===== src/rtl/serial_subtractor.sv =====
// ---------------------------------------------------------------------------
// serial_subtractor
//
// Bit-serial unsigned subtractor: computes a_in - b_in - bin_init one bit per
// clock, LSB first, using a single full-subtractor cell and a borrow flop.
// Trades latency (WIDTH cycles per operation) for minimal logic.
//
// Parameters:
//   WIDTH     operand/result width in bits (2..32), default 8
//
// Ports:
//   clk       rising-edge clock
//   rst_n     asynchronous active-low reset
//   start     operation request, sampled only in IDLE or DONE
//   a_in      minuend, captured on an accepted start
//   b_in      subtrahend, captured on an accepted start
//   bin_init  initial borrow-in, captured on an accepted start
//   busy      high while the bit-serial datapath is shifting
//   done      one-cycle pulse when differ/borrow have just been updated
//   differ    registered difference (mod 2^WIDTH)
//   borrow    registered final borrow-out (1 when a_in < b_in + bin_init)
//   ovf       (only with SERIAL_SUB_OVF_EN) registered two's-complement
//             overflow flag, updated together with differ
//
// Optional feature macro: SERIAL_SUB_OVF_EN
// ---------------------------------------------------------------------------
module serial_subtractor #(
    parameter int WIDTH = 8
) (
    input  logic             clk,
    input  logic             rst_n,
    input  logic             start,
    input  logic [WIDTH-1:0] a_in,
    input  logic [WIDTH-1:0] b_in,
    input  logic             bin_init,
    output logic             busy,
    output logic             done,
    output logic [WIDTH-1:0] differ,
    output logic             borrow
`ifdef SERIAL_SUB_OVF_EN
    ,
    output logic             ovf
`endif
);

    localparam int CW = (WIDTH > 1) ? $clog2(WIDTH) : 1;
    localparam logic [CW-1:0] LAST_CNT = CW'(WIDTH - 1);

    typedef enum logic [1:0] {
        S_IDLE  = 2'd0,
        S_SHIFT = 2'd1,
        S_DONE  = 2'd2
    } state_t;

    state_t           state_reg;
    logic [WIDTH-1:0] a_sh_reg;
    logic [WIDTH-1:0] b_sh_reg;
    logic [WIDTH-1:0] r_sh_reg;
    logic             br_reg;
    logic [CW-1:0]    cnt_reg;

    // Full-subtractor cell on the current LSBs of the operand shifters.
    logic bit_a;
    logic bit_b;
    logic d_bit;
    logic br_next;

    always_comb begin
        bit_a   = a_sh_reg[0];
        bit_b   = b_sh_reg[0];
        d_bit   = bit_a ^ bit_b ^ br_reg;
        br_next = (~bit_a & bit_b) | (~(bit_a ^ bit_b) & br_reg);
    end

    always_ff @(posedge clk or negedge rst_n) begin
        if (!rst_n) begin
            state_reg <= S_IDLE;
            a_sh_reg  <= '0;
            b_sh_reg  <= '0;
            r_sh_reg  <= '0;
            br_reg    <= 1'b0;
            cnt_reg   <= '0;
            busy      <= 1'b0;
            done      <= 1'b0;
            differ    <= '0;
            borrow    <= 1'b0;
`ifdef SERIAL_SUB_OVF_EN
            ovf       <= 1'b0;
`endif
        end else begin
            case (state_reg)
                S_IDLE, S_DONE: begin
                    // done is a single-cycle pulse in both accepting states.
                    done <= 1'b0;
                    if (start) begin
                        a_sh_reg  <= a_in;
                        b_sh_reg  <= b_in;
                        br_reg    <= bin_init;
                        r_sh_reg  <= '0;
                        cnt_reg   <= '0;
                        busy      <= 1'b1;
                        state_reg <= S_SHIFT;
                    end else begin
                        busy      <= 1'b0;
                        state_reg <= S_IDLE;
                    end
                end

                S_SHIFT: begin
                    a_sh_reg <= {1'b0, a_sh_reg[WIDTH-1:1]};
                    b_sh_reg <= {1'b0, b_sh_reg[WIDTH-1:1]};
                    r_sh_reg <= {d_bit, r_sh_reg[WIDTH-1:1]};
                    br_reg   <= br_next;
                    cnt_reg  <= cnt_reg + 1'b1;
                    if (cnt_reg == LAST_CNT) begin
                        // Final bit: publish the full result straight from the
                        // cell so differ never exposes a partial value.
                        differ    <= {d_bit, r_sh_reg[WIDTH-1:1]};
                        borrow    <= br_next;
`ifdef SERIAL_SUB_OVF_EN
                        // On the last shift the LSBs hold the operand MSBs.
                        ovf       <= (bit_a != bit_b) && (d_bit != bit_a);
`endif
                        done      <= 1'b1;
                        busy      <= 1'b0;
                        state_reg <= S_DONE;
                    end
                end

                default: begin
                    busy      <= 1'b0;
                    done      <= 1'b0;
                    state_reg <= S_IDLE;
                end
            endcase
        end
    end

endmodule

===== config.mk =====
export PLATFORM = asap7
export DESIGN_NAME = serial_subtractor
export DESIGN_NICKNAME = d
export VERILOG_FILES = /design/src/rtl/serial_subtractor.sv
export SDC_FILE = /design/constraint.sdc
export NUM_CORES = 1
export LEC_CHECK = 0
export BUFFER_PORTS_ARGS = -buffer_cell BUFx3_ASAP7_75t_R
export CAP_MARGIN = 20
export CORE_MARGIN = 1.2
export CORE_UTILIZATION = 60
export CORNER = BC
export CTS_CLUSTER_DIAMETER = 30
export DETAILED_ROUTE_END_ITERATION = 6
export PLACE_DENSITY = 0.94
export SLEW_MARGIN = 15
export SYNTH_ARGS = -nofsm -noshare
export SYNTH_HDL_FRONTEND = slang
export SYNTH_SLANG_ARGS = --single-unit

===== constraint.sdc =====
# times in ps, capacitances in fF
create_clock -name clk -period 430 [get_ports clk]
set_clock_uncertainty 15 [all_clocks]
set_input_delay 43 -clock clk [delete_from_list [all_inputs] [get_ports clk]]
set_output_delay 43 -clock clk [all_outputs]
set_load 1 [all_outputs]

* Word level (Yosys, flattened, before mapping)
Index checks and enable logic that the tools add are counted.
Operators by class: add/sub/neg operators 1, eq/ne operators 5, multiplexer cells 18, bitwise gates (word level) 7, reduce and logical (&&, ||, !) cells 5
Operators with widths (count):
- case mux 8 bit (2 select lines) | 3
- two-way mux 8 bit | 3
- two-way mux 1 bit | 6
- case mux 3 bit (2 select lines) | 1
- inequality test 2 bit (second input constant) | 2
- case mux 1 bit (2 select lines) | 2
- case mux 2 bit (2 select lines) | 1
- AND reduction 2 bit | 2
- adder 3 x 1 -> 3 bit (second input constant) | 1
- == test 3 bit (second input constant) | 1
- two-way mux 3 bit | 1
- AND 1 bit | 2
- == test 2 x 1 -> 1 bit (second input constant) | 1
- == test 2 bit (second input constant) | 1
- zero test 2 bit | 1
- two-way mux 2 bit | 1
- NOT 1 bit | 2
- nonzero test 2 bit | 1
- OR reduction 2 bit | 1
- bitwise XOR 1 bit | 2
- bitwise OR 1 bit | 1
Storage, ports and cells: register bits after elaboration 41, input bits 20, output and inout port bits 11, word-level logic and storage cells 46

* Logic depth before layout (Yosys ltp)
word-level depth 5, depth in mapped cells 5, mapped depth without buffers 4

* Worst setup path before layout
OpenSTA, ideal clock, no wires.
kind flip-flop to flip-flop, start point reg state_reg[0], end point reg cnt_reg[2], library setup time 14.8 ps, arrival time 134.8 ps, required time 400.2 ps, path slack 265.4 ps, cell stages (with the launch flop) 6, buffers on the path 2, clock period less this slack 164.6 ps, path through DFFASRHQNx1 BUFx6f AND2x2 AOI21x1 BUFx6f OA31x2
Between the ends: cells in the longest elaborated chain, start to end 4, elaborated cells on any way between the ends 8, classes of those cells eq/ne: 3; mux: 1; reduce/logical: 4
RTL lines:
- start: declaration | line 55 | state_t state_reg;
- start signal: assignment | line 77 | state_reg <= S_IDLE;
- start signal: assignment | line 102 | state_reg <= S_SHIFT;
- start signal: assignment | line 105 | state_reg <= S_IDLE;
- == test 2 bit / zero test 2 bit (equally long branches) | line 91 | case (state_reg)
- OR reduction 2 bit | line 91
- inequality test 2 bit (no line) / nonzero test 2 bit (equally long branches)
- AND reduction 2 bit (no line)
- end signal: assignment | line 114 | cnt_reg <= cnt_reg + 1'b1;
- end: declaration | line 60 | logic [CW-1:0] cnt_reg;
Several ways; a longest one is shown, not always the timed one. A chain may end at the register's enable or synchronous reset.

* Worst setup path in the final report
Same ends and word-level chain as after synthesis.

==> metrics.cfg <==
[power_and_ir_drop]
p_leak_uw=0.0122
internal_power_uw=393
seq_power_share_pct=44.2
pwr-share-comb_pct=41.6
fin_total_pwr_uw=627
p_sw_uw=234
switching_share_pct=37.4
p_clk_share_pct=14.2
power_density_mw_per_mm2=19900
peakVddDrop_uv=3650

[finish]
fillers=216
n_antenna_cell=0
post-route-util_pct=74.0
area_delta_synth_final_pct=19.6
drive_above_1_share_pct=21.5
nets=244

[routing]
vias=1768
avgRoutedWirePerCell_um=1.60
routed_via_density=6.52
drt_iter0_drc=41
drcViolationCount=0
wirelength_um=433
firstDrtPassIters=4
ant_nets=0

[run]
drv_cap=0

[timing]
hold_viol=0
tightest_slew_ps=122
slew_viol_final=0
min_period_over_period_pct=60.5
slew_headroom_pct=61.9
setup_viol=0
fmax_mhz=3840
rsz0062_at_grt=no
period_needed_ps=260
fin_setup_tns_ps=0

[critical_path]
crit_path_end_kind=flop
reg2reg_from=state_reg[0]$_DFFE_PN0P_
path_max_fanout=21
worstSetupStartpointType=flop
cp.arrival_ps=271
critPathLaunch=state_reg[0]$_DFFE_PN0P_
cp.required_ps=441
crit_type=flop to flop

[die]
die-height_um=9.03
num_rows=24
fp.dieW_um=9.03
core_um2=42.7
start_util_pct=61.9
die_area_um2=81.6
io_pins=31

[logic_synthesis]
synth_cell_types=26
netlist_area_um2=26.4
synthArstFlopShare_pct=100
yosys_most_used_dff=DFFASRHQNx1
synth_warnings=1
ys_seq_area_share_pct=54.6
synth-seq-cells=38
postSynthAreaPerCell_um2=0.164
synthCells=161

[clocking]
ctsLongestPathBuffers=2
path_clk_slew_ps=25
numCtsBuffers=5
clkLatencyLatePin_ps=39
cts_resized=0
cts_tree=built
cts_sinks=38
root_buffer=BUFx2
h-tree-depth=2

[global_route]
overflow=0
grt_pass1_vias=1717
grt_usage_pct=7.24
grt_max_degree=39
grt_pass1_wl_um=745

[placement]
routabilityCongestion=0.486
dp_hpwl_um=311
port_buffers=30

[status]
status=finished, final reports clean

[hold_path]
hold_class=input pin to flop
min_from=b_in[7]

[area by class of cell]
type	count	area (um^2)	area share [%]
Inverter	34	1.53	4.85
Sequential cell	38	14.4	45.6
Tap cell	48	1.40	4.43
Tie cell	38	1.66	5.26
Clock buffer	7	0.831	2.63
Multi-Input combinational cell	75	9.05	28.7
Timing Repair Buffer	31	2.70	8.54
[synth_stat cells, types with 2 or more instances]
cell         instances  area share (%)
DFFASRHQNx1         38              55
OA31x2               2             1.7
BUFx2                6             1.7
BUFx6f               5             2.8
AND2x2               2            0.66
AO221x1             15             8.3
AOI21x1              9             4.0
AO32x1               3             1.3
AO31x2               2             1.8
AND3x1              16             5.3
INVx1               32             5.3
OR3x1                2            0.66
OAI22x1              6             3.3
AND4x1               9             3.5
AO21x1               3            0.99
[power by group through the flow]
stage                     clock network, uW  registers [uW]  logic, uW
after global placement                    0             279        255
final                                  89.0             277        261
after detailed placement                  0             281        261
after CTS                              89.5             277        261
after global routing                   93.9             282        276
after floorplan                           0             259        252
[worst max-delay path, cell delays in order (launching register included)]
cell and delay [ps]:
DFFASRHQNx1 88, INVx2 44, AOI21x1 57, OA31x2 37
[final timing paths]
path,to,slack (ps),cells after the start
min,b_sh_reg[7]$_DFFE_PN0P_,2,2
max in group asynchronous,b_sh_reg[5]$_DFFE_PN0P_,371,2
max,cnt_reg[2]$_DFFE_PN0P_,170,3
min reg2reg,r_sh_reg[1]$_DFFE_PN0P_,24,1
max reg2reg,cnt_reg[2]$_DFFE_PN0P_,170,3
min in group asynchronous,differ[2]$_DFFE_PN0P_,6,2
[routing by layer]
layer / wire length (um) / vias up / share of wire, % / track usage (%)
M1: - / 643 / - / -
M2: 139 / 965 / 32 / 15.0
M3: 216 / 139 / 50 / 14.3
M4: 59 / 21 / 14 / 3.31
M5: 18 / 0 / 4.2 / 3.02
M6: 0 / 0 / 0 / 0
M7: 0 / - / 0 / 0
[cells in the final DEF (no fill, tap or decap), types with 3 or more instances in the layout]
master,instances
AO32x1,3
AND3x1,16
BUFx3,30
AO221x1,15
TIEHIx1,38
DFFASRHQNx1,38
BUFx2,6
AND4x1,9
INVx1,32
AOI21x1,9
OAI22x1,6
AO21x1,3
[cells by family after synthesis]
| group | count (synthesis) | synth area share, % |
|---|---|---|
| adder cells (fa/ha/maj) | 1 | 0.773 |
| AO/OA/AOI/OAI | 42 | 22.1 |
| buffers and inverters | 47 | 11.0 |
| AND/OR/NAND/NOR | 32 | 11.4 |
| flip-flops | 38 | 54.6 |
| other | 1 | 0.166 |
[stage by stage]
step | std cells | hold WS (ps) | instance area [um^2] | setup WS (ps)
floorplan | 198 | 11.1 | 28.0 | 265
CTS | 271 | 2.15 | 31.6 | 172
detailed placement | 263 | 23.3 | 30.7 | 176
global route | 271 | 1.08 | 31.6 | 159
finish | 271 | 2.33 | 31.6 | 170
global placement | 263 | 23.5 | 30.7 | 182
[what timing repair did]
item / in CTS / in global routing
endpoints found under the hold margin: 28 / 0
hold buffers: 1 / 0
setup buffers: 0 / 0
Power figures use the tool's default switching activity.
